[src/rtl/spi_master_p.sv]
// -----------------------------------------------------------------------------
// spi_master_p -- parametrised SPI master (CPOL/CPHA at runtime, N chip selects)
//
// Purpose:
//   Shifts one DATA_W-bit word out on MOSI while shifting one in from MISO.
//   SCK is produced by a divider running on CLK (never gated from CLK).
//   A frame runs through SETUP (1 half-period), XFER (2*DATA_W half-periods,
//   with SCK toggling at the end of each) and HOLD (1 half-period), so BUSY is
//   high for exactly (2*DATA_W+2)*CLK_DIV cycles.
//
// Handshake (START/BUSY/DONE):
//   A request is START=1 at a posedge while the master is idle (BUSY=0); that
//   edge accepts it and latches DOUT, CS_SEL, CPOL, CPHA (and LSB_FIRST).
//   START seen while BUSY=1 is dropped, never queued. DONE pulses for one cycle
//   on the edge that ends the frame; DIN changes only on that edge.
//
// Ports:
//   CLK, RST         system clock, asynchronous active-high reset
//   START            transfer request
//   CS_SEL           chip select index (>= NCS runs the frame with no CS low)
//   CPOL, CPHA       SPI mode for the frame
//   DOUT / DIN       word to send / last word received
//   BUSY, DONE       frame in progress / one-cycle end-of-frame strobe
//   CS               active-low chip selects
//   SCK, MOSI, MISO  SPI serial lines
//   DBG_STATE        current FSM state (0 IDLE, 1 SETUP, 2 XFER, 3 HOLD)
//
// Optional feature (macro SPI_LSB_FIRST_EN):
//   Adds input LSB_FIRST. When 1 the word is sent DOUT[0] first and the first
//   received bit lands in DIN[0]. Without the macro the master is MSB-first.
// -----------------------------------------------------------------------------
module spi_master_p #(
   parameter int DATA_W  = 8,
   parameter int CLK_DIV = 2,
   parameter int NCS     = 2,
   parameter int SEL_W   = (NCS > 1) ? $clog2(NCS) : 1
) (
   input  logic              CLK,
   input  logic              RST,
   input  logic              START,
   input  logic [SEL_W-1:0]  CS_SEL,
   input  logic              CPOL,
   input  logic              CPHA,
   input  logic [DATA_W-1:0] DOUT,
`ifdef SPI_LSB_FIRST_EN
   input  logic              LSB_FIRST,
`endif
   output logic [DATA_W-1:0] DIN,
   output logic              BUSY,
   output logic              DONE,
   output logic [NCS-1:0]    CS,
   output logic              SCK,
   input  logic              MISO,
   output logic              MOSI,
   output logic [1:0]        DBG_STATE
);

   localparam int HP_W   = $clog2(CLK_DIV + 1);
   localparam int EDGE_W = $clog2(2 * DATA_W + 1);
   localparam logic [HP_W-1:0]   HP_LAST   = HP_W'(CLK_DIV - 1);
   localparam logic [EDGE_W-1:0] EDGE_LAST = EDGE_W'(2 * DATA_W - 1);

   typedef enum logic [1:0] {
      S_IDLE  = 2'd0,
      S_SETUP = 2'd1,
      S_XFER  = 2'd2,
      S_HOLD  = 2'd3
   } state_t;

   state_t              state_q, state_d;
   logic [HP_W-1:0]     hp_q, hp_d;
   logic [EDGE_W-1:0]   edge_q, edge_d;
   logic                sck_q, sck_d;
   logic                mosi_q, mosi_d;
   logic [DATA_W-1:0]   tx_q, tx_d;
   logic [DATA_W-1:0]   rx_q, rx_d;
   logic [DATA_W-1:0]   din_q, din_d;
   logic [NCS-1:0]      cs_q, cs_d;
   logic                busy_q, busy_d;
   logic                done_q, done_d;
   logic                cpha_q, cpha_d;
   logic                lsb_q, lsb_d;

   logic                lsb_in;
   logic                hp_end;
   logic                leading;
   logic                sample_edge;
   logic [NCS-1:0]      cs_dec;

`ifdef SPI_LSB_FIRST_EN
   assign lsb_in = LSB_FIRST;
`else
   assign lsb_in = 1'b0;
`endif

   assign hp_end = (hp_q == HP_LAST);

   // Out-of-range CS_SEL simply matches no line, leaving all CS high.
   always_comb begin
      cs_dec = '1;
      for (int i = 0; i < NCS; i++) begin
         if (CS_SEL == SEL_W'(i)) cs_dec[i] = 1'b0;
      end
   end

   always_ff @(posedge CLK or posedge RST) begin
      if (RST) begin
         state_q <= S_IDLE;
         hp_q    <= '0;
         edge_q  <= '0;
         sck_q   <= 1'b0;
         mosi_q  <= 1'b0;
         tx_q    <= '0;
         rx_q    <= '0;
         din_q   <= '0;
         cs_q    <= '1;
         busy_q  <= 1'b0;
         done_q  <= 1'b0;
         cpha_q  <= 1'b0;
         lsb_q   <= 1'b0;
      end else begin
         state_q <= state_d;
         hp_q    <= hp_d;
         edge_q  <= edge_d;
         sck_q   <= sck_d;
         mosi_q  <= mosi_d;
         tx_q    <= tx_d;
         rx_q    <= rx_d;
         din_q   <= din_d;
         cs_q    <= cs_d;
         busy_q  <= busy_d;
         done_q  <= done_d;
         cpha_q  <= cpha_d;
         lsb_q   <= lsb_d;
      end
   end

   always_comb begin
      state_d     = state_q;
      hp_d        = hp_q;
      edge_d      = edge_q;
      sck_d       = sck_q;
      mosi_d      = mosi_q;
      tx_d        = tx_q;
      rx_d        = rx_q;
      din_d       = din_q;
      cs_d        = cs_q;
      busy_d      = busy_q;
      done_d      = 1'b0;
      cpha_d      = cpha_q;
      lsb_d       = lsb_q;
      // edge_q counts completed SCK edges; an even count means the next edge
      // leaves the idle level, i.e. it is a leading edge.
      leading     = ~edge_q[0];
      // CPHA=0 samples on leading edges, CPHA=1 on trailing edges.
      sample_edge = leading ^ cpha_q;

      case (state_q)
         S_IDLE: begin
            if (START) begin
               state_d = S_SETUP;
               hp_d    = '0;
               edge_d  = '0;
               sck_d   = CPOL;
               cpha_d  = CPHA;
               lsb_d   = lsb_in;
               tx_d    = DOUT;
               rx_d    = '0;
               mosi_d  = lsb_in ? DOUT[0] : DOUT[DATA_W-1];
               cs_d    = cs_dec;
               busy_d  = 1'b1;
            end
         end
         S_SETUP: begin
            if (hp_end) begin
               state_d = S_XFER;
               hp_d    = '0;
            end else begin
               hp_d = hp_q + HP_W'(1);
            end
         end
         S_XFER: begin
            if (hp_end) begin
               hp_d   = '0;
               edge_d = edge_q + EDGE_W'(1);
               sck_d  = ~sck_q;
               if (sample_edge) begin
                  rx_d = lsb_q ? {MISO, rx_q[DATA_W-1:1]} : {rx_q[DATA_W-2:0], MISO};
               end else if (cpha_q ? (edge_q != '0) : (edge_q != EDGE_LAST)) begin
                  // CPHA=1: the first leading edge keeps the first bit already
                  // on MOSI. CPHA=0: nothing left to shift after the last edge.
                  tx_d   = lsb_q ? (tx_q >> 1) : (tx_q << 1);
                  mosi_d = lsb_q ? tx_q[1] : tx_q[DATA_W-2];
               end
               if (edge_q == EDGE_LAST) state_d = S_HOLD;
            end else begin
               hp_d = hp_q + HP_W'(1);
            end
         end
         S_HOLD: begin
            if (hp_end) begin
               state_d = S_IDLE;
               hp_d    = '0;
               busy_d  = 1'b0;
               cs_d    = '1;
               mosi_d  = 1'b0;
               din_d   = rx_q;
               done_d  = 1'b1;
            end else begin
               hp_d = hp_q + HP_W'(1);
            end
         end
         default: state_d = S_IDLE;
      endcase
   end

   assign DIN       = din_q;
   assign BUSY      = busy_q;
   assign DONE      = done_q;
   assign CS        = cs_q;
   assign SCK       = sck_q;
   assign MOSI      = mosi_q;
   assign DBG_STATE = state_q;

endmodule

[config.mk]
export PLATFORM = asap7
export DESIGN_NAME = spi_master_p
export DESIGN_NICKNAME = d
export VERILOG_FILES = /design/src/rtl/spi_master_p.sv
export SDC_FILE = /design/constraint.sdc
export NUM_CORES = 1
export LEC_CHECK = 0
export BUFFER_PORTS_ARGS = -buffer_cell BUFx2_ASAP7_75t_R
export CORE_ASPECT_RATIO = 1.75
export CORE_UTILIZATION = 45
export CORNER = TC
export CTS_BUF_LIST = BUFx8_ASAP7_75t_R
export DETAILED_ROUTE_END_ITERATION = 8
export GPL_TIMING_DRIVEN = 0
export PLACE_DENSITY = 0.67
export SYNTH_ARGS = -nofsm -noshare
export SYNTH_HDL_FRONTEND = slang
export SYNTH_SLANG_ARGS = --single-unit
[constraint.sdc]
# times in ps, capacitances in fF
create_clock -name CLK -period 360 [get_ports CLK]
set_input_delay 72 -clock CLK [delete_from_list [all_inputs] [get_ports CLK]]
set_output_delay 72 -clock CLK [all_outputs]
set_load 1 [all_outputs]
# Yosys cells after proc, flatten, opt, wreduce, memory -nomap -nowiden
# Cells that the tools add are included.
# Widths: inputs -> output; s select.
[classes]
addsub = 2
n_eq_ne = 14
mux = 40
bitwise_logic = 3
reduce_logical = 14
[op_table]
columns = ["cell", "n"]
rows = [
  ["$mux 7", 4],
  ["$mux 8", 3],
  ["$mux 2", 9],
  ["$ne 2x2->1 const B", 8],
  ["$pmux 8 s2", 1],
  ["$pmux 7 s2", 1],
  ["$mux 1", 13],
  ["$mux 5", 2],
  ["$pmux 5 s2", 1],
  ["$reduce_and 5->1", 2],
  ["$pmux 2 s2", 2],
  ["$pmux 2 s4", 1],
  ["$reduce_and 3->1", 2],
  ["$reduce_and 6->1", 1],
  ["$add 5x1->5 const B", 1],
  ["$eq 5x4->1 const B", 1],
  ["$ne 5x4->1 const B", 1],
  ["$reduce_bool 5->1", 1],
  ["$eq 2x1->1 const B", 2],
  ["$eq 2x2->1 const B", 2],
  ["$pmux 1 s2", 2],
  ["$reduce_and 2->1", 2],
  ["$reduce_and 4->1", 1],
  ["$reduce_bool 2->1", 2],
  ["7 further kinds", 8],
]
[word_totals]
register_bits = 39
elab_cells = 85

# Logic depth before layout (Yosys ltp)
# Gate-level depths: netlist of run 1.
[depth]
ltp_word = 6
depth_mapped = 8
mapped_depth_nobuf = 6

# Worst setup path after synthesis of run 1
# OpenSTA, ideal clock, no wires.
[synth_path]
path_type = "reg-to-reg"
from = "register state_q[0], in the netlist DBG_STATE[0]"
to = "register rx_q[0]"
setup_time_ps = 18.8
arrival_time_ps = 232.9
setup_slack_ps = 108.3
stages_incl_launch_ff = 9
path_buffers = 3
synth_period_minus_slack_ps = 251.7
cell_sequence = "DFFASRHQNx1 BUFx12f INVx8 OR4x1 BUFx6f OR2x2 BUFx6f OAI21x1 OA21x2"
[synth_via]
elab_chain_len = 3
elab_cells_between_ends = 8
classes_between = "eq/ne (4); mux (1); reduce/logical (3)"
[synth_lines]
columns = ["element", "line", "rtl"]
rows = [
  ["start: declaration", "70", "state_t state_q, state_d;"],
  ["start signal: assignment", "122", "state_q <= state_d;"],
  ["$eq 2x2->1 / $logic_not 2->1 (equally long branches)", "158", "case (state_q)"],
  ["$ne 2x2->1 (no source line) / $reduce_bool 2->1 (equally long branches)", "--", ""],
  ["$reduce_and 4->1 (no source line)", "--", ""],
  ["end signal: assignment", "128", "rx_q <= rx_d;"],
  ["end: declaration", "76", "logic [DATA_W-1:0] rx_q, rx_d;"],
]
# Several ways; a longest one is shown, not always the timed one.
# A chain may end at the register's enable or synchronous reset.

# Worst setup path in the final report of run 1
[layout_path]
from = "register hp_q[0]"
to = "register tx_q[6]"
[layout_via]
elab_chain_len = 3
[layout_lines]
columns = ["element", "line", "rtl"]
rows = [
  ["start: declaration", "71", "logic [HP_W-1:0] hp_q, hp_d;"],
  ["start signal: assignment", "123", "hp_q <= hp_d;"],
  ["$eq 2x1->1", "96", "assign hp_end = (hp_q == HP_LAST);"],
  ["$ne 2x2->1 (no source line)", "--", ""],
  ["$reduce_and 5->1 (no source line)", "--", ""],
  ["end signal: assignment", "127", "tx_q <= tx_d;"],
  ["end: declaration", "75", "logic [DATA_W-1:0] tx_q, tx_d;"],
]
# No other way between the ends.

==> metrics.md, run 1 <==
| Metric | Value |
|---|---|
| 1st-iter DRT viols | `26` |
| Mean post-synth cell area | `0.1566 um2` |
| Critical path fanouts, max | `10` |
| Shortest period the worst path allows | `267.1 ps` |
| Clock Path Buffers | `2` |
| Detailed placer's ending HPWL | `373.6 um` |
| Crit-path slowest cell | `DFFASRHQNx1` |
| Largest cells by area after synthesis | `DFFASRHQNx1 (53%), OA21x2 (5.5%), OAI21x1 (5.0%), OR3x1 (5.0%), NAND2x1 (4.7%)` |
| Post-synthesis sequential area ratio | `52.76%` |
| Largest net degree at the start of global routing | `28` |
| # Max-Cap Violations | `0` |
| #FFs+latches synth | `39` |
| Worst EP arrival | `298 ps` |
| Max transition margin | `79.61%` |
| Unrepaired setup endpoints after global routing | `no` |
| Status | `finished clean` |
| PwrDens | `17820 nW/um2` |
| Final Net Count | `270` |
| Final Instance Area | `35.53 um2` |
| Post-CTS setup buffers | `0` |
| Routed wire per std cell | `1.479 um` |
| Total GRT Usage | `6.654%` |
| Max stage delay on crit path | `80 ps` |
| Antenna cell count | `0` |
| Setup CP Type | `reg2reg` |
| CTS tree | `built` |
| Synthesized instance count | `179` |
| Ys flop type | `DFFASRHQNx1` |
| Fin Setup TNS | `0 ps` |
| Std-Cell Rows | `38` |
| Overall power consumption | `0.0006332 W` |
| Clk pin slew, worst setup/hold paths | `16 ps` |
| DRC viols | `0` |
| Vias in the first global route | `1866` |
| I/O Buffers | `30` |
| CORE AREA | `60.39 um2` |
| IR drop worst, VDD | `0.009873 V` |
| Min-delay worst type | `in2async` |
| CTS Buf Count | `5` |
| Post-route ant nets | `0` |
| Worst clock skew | `2.206 ps` |
| Ys Warns | `1` |
| Share of the synthesized area in the top cell type | `52.76%` |
| Placement-stage cell area | `34.42 um2` |
| Die Y | `12.44 um` |
| Share of layout cells above drive strength 1 | `32.81%` |
| Vias per cell | `5.630` |
| Final Hold Violating Endpoints | `0` |
| Crit path buf inv count | `1` |
| Final wirelength | `491 um` |
| H-tree depth | `2` |
| Leakage | `24.11 nW` |
| Final setup viols | `0` |
| Crit path capture type | `flip-flop` |
| Global route overflow | `0` |
| Slew at the pin with the worst max-slew slack | `65.24 ps` |
| Area growth syn-to-layout | `26.79%` |
| Slew Limit Fails | `0` |
| Die ar. | `99.08 um2` |
| Distinct cells, synth | `31` |
| CTS Hold Bufs | `0` |
| Clk root buf | `BUFx8` |
| Die width | `7.965 um` |
| Worst-Skew Late Latency | `48 ps` |
| Via count | `1869` |
| Worst-path cell chain | `OR3x1 -> AO21x1 -> BUFx6f -> NOR2x2 -> OA222x2` |
| CTS sink count | `39` |
| First-pass GRT wire length | `806 um` |
| Period utilisation layout | `74.19%` |
| Fmax | `3.744 GHz` |
| 1st-pass router iterations | `2` |
| CP Data Required Time | `391 ps` |
| Type of origin of the critical path | `flip-flop` |
| I/O pins | `31` |
| Synthesized cell area | `28.02 um2` |
| PostCTS Resize Cnt | `0` |
| GP Congestion | `0.5100` |
| Top cell type by total area after synthesis | `DFFASRHQNx1` |
| Starting Density | `46.40%` |
| Top delay family on crit path | `flip-flops` |
| Async SR Flop Fraction | `100.0%` |
[layout by cell type, fill, tap and decap left out, types with 3 or more instances in the layout]
cell / n
AND3x1: 6
AO21x1: 7
AOI21x1: 3
BUFx2: 31
BUFx6f: 5
BUFx8: 5
DFFASRHQNx1: 39
INVx1: 27
INVx2: 3
NAND2x1: 15
OA21x2: 15
OA222x2: 6
OAI21x1: 12
OR3x1: 16
OR4x1: 3
TIEHIx1: 39
[worst paths after layout]
check / from / endpoint / slack, ps / depth (start not counted)
min: RST / DIN[0] / 34 / 2
max reg2reg: hp_q[0] / tx_q[6] / 93 / 5
max: hp_q[0] / tx_q[6] / 93 / 5
min in group CLK: CS_SEL / CS[1] / 35 / 2
max in group asynchronous: RST / CS[1] / 249 / 3
min reg2reg: rx_q[2] / rx_q[3] / 59 / 1
[per-layer routing]
metal / wire length (um) / up-vias / track usage [%]
M4: 31 / 23 / 2.990
M3: 270 / 69 / 14.74
M1: - / 711 / -
M6: 0 / 0 / 0
M2: 170 / 1066 / 12.01
M5: 19 / 0 / 2.598
M7: 0 / - / 0
[cells by family (layout without fill, tap and decap cells)]
| logic type | count (synthesis) | count (layout) | synth area share, % |
|---|---|---|---|
| buffers and inverters | 40 | 79 | 9.886 |
| other | 1 | 39 | 0.1561 |
| AND/OR/NAND/NOR | 50 | 50 | 16.55 |
| AO/OA/AOI/OAI | 47 | 47 | 19.51 |
| XOR/XNOR | 2 | 2 | 1.145 |
| flip-flops | 39 | 39 | 52.76 |
[cell type report]
cell class / instances / area (um2)
repair buffers: 31 / 2.508
fillers: 342 / 24.86
tie cells: 39 / 1.706
clock inverters: 3 / 0.2333
multi-input cells: 99 / 10.42
clock buffers: 5 / 0.8748
plain buffers: 9 / 1.239
flip-flops and latches: 39 / 14.78
inverters: 31 / 1.545
well taps: 76 / 2.216
[sequential cells by signal, indices dropped and copies added (netlist names)]
name	count
BUSY	1
CS	2
DBG_STATE	2
DIN	8
DONE	1
MOSI	1
SCK	1
cpha_q	1
edge_q	5
hp_q	2
rx_q	8
tx_q	7
[where the power goes]
group | switching, W | internal [W] | total, W
Sequential | 0.0000335 | 0.000192 | 0.000225
Clock | 0.0000476 | 0.0000507 | 0.0000983
Combinational | 0.000148 | 0.000162 | 0.000310
[per-stage QoR]
stage          instances  worst slack (ps)  hold slack (ps)  utilization (%)
2_1_floorplan        217             108.3            59.22                -
3_3_place_gp         323             75.66            61.93            56.45
3_5_place_dp         324             96.64            61.63            57.00
4_1_cts              332             95.89            33.59            58.84
5_1_grt              332             87.35            33.79            58.84
6_report             332             92.90            34.02            58.84
[cell usage after synthesis, drive strengths merged (4+ instances only)]
cell	count
DFFASRHQN	39
INV	31
OR3	16
NAND2	15
OA21	15
OAI21	12
BUF	9
AO21	7
AND3	6
OA222	6
OR2	4
(Power assumes the default switching activity.)
==> run 2: changes to the inputs <==
==> constraint.sdc (replaced) <==
# times in ps, capacitances in fF
create_clock -name CLK -period 250 [get_ports CLK]
set_input_delay 50 -clock CLK [delete_from_list [all_inputs] [get_ports CLK]]
set_output_delay 50 -clock CLK [all_outputs]
set_load 1 [all_outputs]
==> metrics.md, run 2 (synthesis results as in run 1) <==
| Metric | Value |
|---|---|
| Status | `finished clean` |
| Die ar. | `99.08 um2 (unchanged)` |
| Worst-Skew Late Latency | `47 ps (about the same)` |
| Slew at the pin with the worst max-slew slack | `75.68 ps (+10.44 ps)` |
| Type of origin of the critical path | `flip-flop` |
| CTS tree | `built` |
| Starting Density | `46.40% (unchanged)` |
| Commonest non-fill, non-tap cells in the layout | `DFFASRHQNx1 (39), TIEHIx1 (39), BUFx2 (30), INVx1 (27)` |
| Worst clock skew | `1.943 ps (-0.2631 ps)` |
| Crit path buf inv count | `2 (+1)` |
| Detailed placer's ending HPWL | `370.1 um (-0.94%)` |
| Via count | `1923 (+2.9%)` |
| Vias in the first global route | `1922 (+3.0%)` |
| P_sw | `0.0003398 W (+49%)` |
| Largest net degree at the start of global routing | `26 (-7.1%)` |
| GP Congestion | `0.5043 (-1.1%)` |
| Period utilisation layout | `99.84% (+26 points)` |
| Fmax | `4.007 GHz (+7.0%)` |
| Total GRT Usage | `6.868% (+0.21 points)` |
| Final Net Count | `283 (+4.8%)` |
| Antenna cell count | `0 (unchanged)` |
| Fin Setup TNS | `0 ps (unchanged)` |
| Crit path capture type | `flip-flop` |
| Slew Limit Fails | `0 (unchanged)` |
| Leakage | `26.80 nW (+11%)` |
| Unrepaired setup endpoints after global routing | `yes` |
| Final Hold Violating Endpoints | `0 (unchanged)` |
| Clk pwr share | `16.3% (+0.8 points)` |
| Crit-path slowest cell | `DFFASRHQNx1` |
| Placement-stage cell area | `34.39 um2 (about the same)` |
| Final WS setup | `0.4056 ps (-92.50 ps)` |
| Sequential power share | `31.9% (-3.7 points)` |
| # Max-Cap Violations | `0 (unchanged)` |
| Global route overflow | `0 (unchanged)` |
| Clock Path Buffers | `2 (unchanged)` |
| Worst Setup SP | `DBG_STATE[1]` |
| Max stage delay on crit path | `60 ps (-20 ps)` |
| Vias per cell | `5.574 (-0.99%)` |
| Critical path fanouts, max | `10 (unchanged)` |
| I/O Buffers | `30 (unchanged)` |
| Share of layout cells above drive strength 1 | `36.80% (+4.0 points)` |
| Switching Fraction | `34.35% (-1.8 points)` |
| Area growth syn-to-layout | `32.73%` |
| CORE AREA | `60.39 um2 (unchanged)` |
| IR drop worst, VDD | `0.01566 V (+59%)` |
| PwrDens | `26600 nW/um2 (+49%)` |
| Worst r2r src | `DBG_STATE[1]` |
| Die Y | `12.44 um (unchanged)` |
| Die width | `7.965 um (unchanged)` |
| Min-delay worst type | `in2reg` |
| 1st-pass router iterations | `2 (unchanged)` |
| H-tree depth | `2 (unchanged)` |
| Final Instance Area | `37.19 um2 (+4.7%)` |
| Combinational cell fraction of total power | `51.8% (+2.9 points)` |
| Max transition margin | `76.35% (-3.3 points)` |
| CP Data Required Time | `280 ps (-111 ps)` |
| Worst-path cell chain | `BUFx6f -> OR3x2 -> AO21x1 -> BUFx6f -> NOR2x2 -> OA222x2` |
| Routed wire per std cell | `1.484 um (+0.35%)` |
| Worst path most repeated cell | `BUFx6f` |
| Clk pin slew, worst setup/hold paths | `16 ps (about the same)` |
| CTS sink count | `39 (unchanged)` |
| Filler Cell Count | `350 (+2.3%)` |
| Hold Path Origin | `CS_SEL` |
| Setup Slack @ Placement | `-13.48 ps (-110.1 ps)` |
| Final wirelength | `512 um (+4.3%)` |
| Top delay family on crit path | `compound AO/OA/AOI/OAI gates` |
| Clk root buf | `BUFx8` |
| First-pass GRT wire length | `847 um (+5.1%)` |
| Std-Cell Rows | `38 (unchanged)` |
| DRC viols | `0 (unchanged)` |
| Pint | `0.0006493 W (+61%)` |
| CTS Buf Count | `5 (unchanged)` |
| I/O pins | `31 (unchanged)` |
| Worst EP arrival | `280 ps (-18 ps)` |
| 1st-iter DRT viols | `40 (+54%)` |
| Shortest period the worst path allows | `249.6 ps (-17.50 ps)` |
| Final setup viols | `0 (unchanged)` |
| Setup CP Type | `reg2reg` |
| Post-route ant nets | `0 (unchanged)` |
run 2: cell types whose count changed in the layout (fill, tap and decap cells not counted), moves of 2 or more:
cell / previous run / this run
BUFx6f: 5 / 7
BUFx3: 2 / 14
BUFx8: 5 / 7
OR2x6: 0 / 2
run 2: power by group through the flow:
| stage | Clock [W] | Combinational [W] | Sequential (W) |
|---|---|---|---|
| after detailed placement | 0 | 0.000446 | 0.000327 |
| final | 0.000162 | 0.000512 | 0.000315 |
| after floorplan | 0 | 0.000368 | 0.000321 |
| after CTS | 0.000165 | 0.000488 | 0.000316 |
| after global routing | 0.000170 | 0.000536 | 0.000319 |
| after global placement | 0 | 0.000442 | 0.000326 |
run 2: area by class of cell:
class / count / area [um2] / share of cell area, %
Buffer: 8 / 1.137 / 3.058
Clock buffer: 7 / 1.225 / 3.293
Clock inverter: 1 / 0.08748 / 0.2352
Inverter: 31 / 1.545 / 4.155
Multi-Input combinational cell: 99 / 10.64 / 28.62
Sequential cell: 39 / 14.78 / 39.75
Tap cell: 76 / 2.216 / 5.958
Tie cell: 39 / 1.706 / 4.586
Timing Repair Buffer: 45 / 3.849 / 10.35
run 2: routing by layer:
metal,track usage (%),wire (um),vias up
M2,12.56,171,1078
M4,2.463,36,23
M1,-,-,737
M7,0,0,-
M6,0,0,0
M3,15.63,283,85
M5,2.598,20,0
run 2: what timing repair did:
item,in CTS,in global routing
pin swaps,5,9
setup endpoints to repair,17,13
gates cloned,0,0
hold buffers,0,0
gates resized for setup,4,2
setup buffers,9,5
run 2: per-stage QoR:
stage          instances  power (W)  utilization, %  hold slack, ps
2_1_floorplan        217  0.0006886               -           46.34
3_3_place_gp         323  0.0007679           56.40           61.92
3_5_place_dp         324  0.0007728           56.95           61.97
4_1_cts              340  0.0009691           60.57           13.21
5_1_grt              345   0.001025           61.59           12.73
6_report             345  0.0009892           61.59           13.51
run 2: worst paths after layout:
kind / depth (start not counted) / endpoint / slack, ps
worst min-delay path: 2 / CS[1] / 14
worst max-delay path: 6 / tx_q[4] / 0.4
worst min register to register: 1 / rx_q[4] / 61
max in group asynchronous: 3 / CS[1] / 154
min in group asynchronous: 2 / DIN[0] / 16
worst max register to register: 6 / tx_q[4] / 0.4
==> run 3: changes to the inputs <==
--- a/config.mk
+++ b/config.mk
@@ -12,7 +12,7 @@
 export CTS_BUF_LIST = BUFx8_ASAP7_75t_R
 export DETAILED_ROUTE_END_ITERATION = 8
 export GPL_TIMING_DRIVEN = 0
-export PLACE_DENSITY = 0.67
+export PLACE_DENSITY = 0.74
 export SYNTH_ARGS = -nofsm -noshare
 export SYNTH_HDL_FRONTEND = slang
 export SYNTH_SLANG_ARGS = --single-unit
==> metrics.md, run 3 (synthesis results as in run 1) <==
| Metric | Value |
|---|---|
| Status | `finished clean` |
| CORE AREA | `60.39 um2 (unchanged)` |
| Vias in the first global route | `1900 (-1.1%)` |
| Total GRT Usage | `7.166% (+0.30 points)` |
| CTS sink count | `39 (unchanged)` |
| Max transition margin | `70.93% (-5.4 points)` |
| 1st-iter DRT viols | `55 (+38%)` |
| CTS Buf Count | `5 (unchanged)` |
| Fin Setup TNS | `0 ps (unchanged)` |
| Clock Path Buffers | `2 (unchanged)` |
| # Max-Cap Violations | `0 (unchanged)` |
| Worst reg2reg path depth | `6 (unchanged)` |
| Fmax | `4.003 GHz (about the same)` |
| Type of origin of the critical path | `flip-flop` |
| I/O pins | `31 (unchanged)` |
| Crit-path slowest cell | `DFFASRHQNx1` |
| Worst-path cell chain | `BUFx6f -> OR3x2 -> AO21x1 -> BUFx6f -> NOR2x2 -> OA222x2` |
| Via count | `1944 (+1.1%)` |
| Worst EP arrival | `280 ps (about the same)` |
| Global route overflow | `0 (unchanged)` |
| Clk root buf | `BUFx8` |
| I/O Buffers | `30 (unchanged)` |
| Std-Cell Rows | `38 (unchanged)` |
| Routed wire per std cell | `1.538 um (+3.6%)` |
| DRC viols | `0 (unchanged)` |
| Worst R2R End | `tx_q[1]` |
| R2r setup slk | `0.2 ps (about the same)` |
| Leakage | `26.06 nW (-2.8%)` |
| Slew Limit Fails | `0 (unchanged)` |
| Hold Path Origin | `CS_SEL` |
| Period utilisation layout | `99.93% (about the same)` |
| Die Y | `12.44 um (unchanged)` |
| Post-route ant nets | `0 (unchanged)` |
| Worst clock skew | `2.370 ps (+0.4269 ps)` |
| Area of the multi-input gates | `10.59 um2 (-0.55%)` |
| H-tree depth | `2 (unchanged)` |
| Final setup viols | `0 (unchanged)` |
| Worst r2r src | `DBG_STATE[1]` |
| Max stage delay on crit path | `61 ps (about the same)` |
| Largest net degree at the start of global routing | `17 (-35%)` |
| Die width | `7.965 um (unchanged)` |
| Die ar. | `99.08 um2 (unchanged)` |
| Filler Cell Count | `335 (-4.3%)` |
| PwrDens | `26290 nW/um2 (-1.2%)` |
| Final Hold Violating Endpoints | `0 (unchanged)` |
| Unrepaired setup endpoints after global routing | `yes` |
| Detailed placer's ending HPWL | `381.6 um (+3.1%)` |
| Starting Density | `46.40% (unchanged)` |
| CTS tree | `built` |
| Worst-Skew Late Latency | `48 ps (about the same)` |
| Reg area | `14.78 um2 (unchanged)` |
| Placed instance count | `325 (+0.31%)` |
| First-pass GRT wire length | `855 um (+0.94%)` |
| Commonest non-fill, non-tap cells in the layout | `DFFASRHQNx1 (39), TIEHIx1 (39), BUFx2 (30), INVx1 (28), BUFx3 (17)` |
| Setup CP Type | `reg2reg` |
| Worst hold path depth | `2 (unchanged)` |
| Critical path fanouts, max | `10 (unchanged)` |
| Area growth syn-to-layout | `31.68%` |
| IR drop worst, VDD | `0.01403 V (-10%)` |
| Crit path capture type | `flip-flop` |
| Min-delay worst type | `in2reg` |
| Clk pin slew, worst setup/hold paths | `16 ps (about the same)` |
| Final Net Count | `284 (+0.35%)` |
| Share of layout cells above drive strength 1 | `36.67% (-0.14 points)` |
| CP Data Required Time | `280 ps (about the same)` |
| Final wirelength | `532 um (+3.9%)` |
| GP Congestion | `0.5096 (+1.1%)` |
| Antenna cell count | `0 (unchanged)` |
| Vias per cell | `5.618 (+0.80%)` |
| Slew at the pin with the worst max-slew slack | `93.04 ps (+17.36 ps)` |
| Non-Filler Instances | `346 (+0.29%)` |
| Hold EP | `CS[1]` |
| 1st-pass router iterations | `2 (unchanged)` |
| Worst path most repeated cell | `BUFx6f` |
| Shortest period the worst path allows | `249.8 ps (+0.2198 ps)` |
[run 3: final cells by class]
cell class                      instances  share of cell area [%]
Sequential cell                        39                   40.06
Multi-Input combinational cell         99                   28.68
Timing Repair Buffer                   47                   10.75
Tap cell                               76                   6.006
Tie cell                               39                   4.623
Inverter                               31                   4.149
Clock buffer                            6                   2.845
Buffer                                  7                   2.529
Clock inverter                          2                  0.3556
[run 3: per-stage QoR]
stage / utilization, % / worst slack (ps) / cell area, um2 / hold WS (ps) / power (W)
floorplan: - / 0.5011 / 29.66 / 46.34 / 0.0006886
global placement: 56.40 / -10.68 / 34.06 / 61.84 / 0.0007651
detailed placement: 57.07 / -13.38 / 34.47 / 61.77 / 0.0007733
CTS: 60.82 / 3.201 / 36.73 / 12.11 / 0.0009626
global route: 61.11 / -2.171 / 36.90 / 11.10 / 0.001003
finish: 61.11 / 0.1858 / 36.90 / 12.80 / 0.0009701
[run 3: power breakdown]
part	switching [W]	leakage, nW	total [W]	internal (W)
logic	0.000237	17.8	0.000506	0.000269
clock network	0.0000659	1.56	0.000150	0.0000840
registers	0.0000380	6.69	0.000314	0.000276
[run 3: worst max-delay path: cells and delay by family (launching register included)]
kind | cells | cell delay [ps]
compound gates | 2 | 63
flops | 1 | 61
simple gates | 2 | 56
buf+inv | 2 | 48
[run 3: metal layers]
layer / up-vias / routed length [um] / track usage, %
M3: 91 / 308 / 16.38
M1: 739 / - / -
M7: - / 0 / 0
M5: 0 / 24 / 3.109
M4: 23 / 40 / 2.551
M2: 1091 / 158 / 12.62
M6: 0 / 0 / 0
[run 3: repair_timing]
action,in CTS,in global routing
pin swaps,3,0
hold buffers,0,0
gates resized for setup,3,1
hold endpoints to repair,0,0
setup buffers,12,3
setup endpoints to repair,17,12
[run 3: how the worst max path moves through the flow]
stage	from	endpoint	cells past startpoint
after floorplan	DBG_STATE[0]	rx_q[0]	8
after global placement	hp_q[0]	tx_q[6]	5
after detailed placement	hp_q[0]	tx_q[3]	5
after CTS	DBG_STATE[0]	rx_q[1]	8
after global routing	DBG_STATE[1]	tx_q[3]	6
final	DBG_STATE[1]	tx_q[1]	6
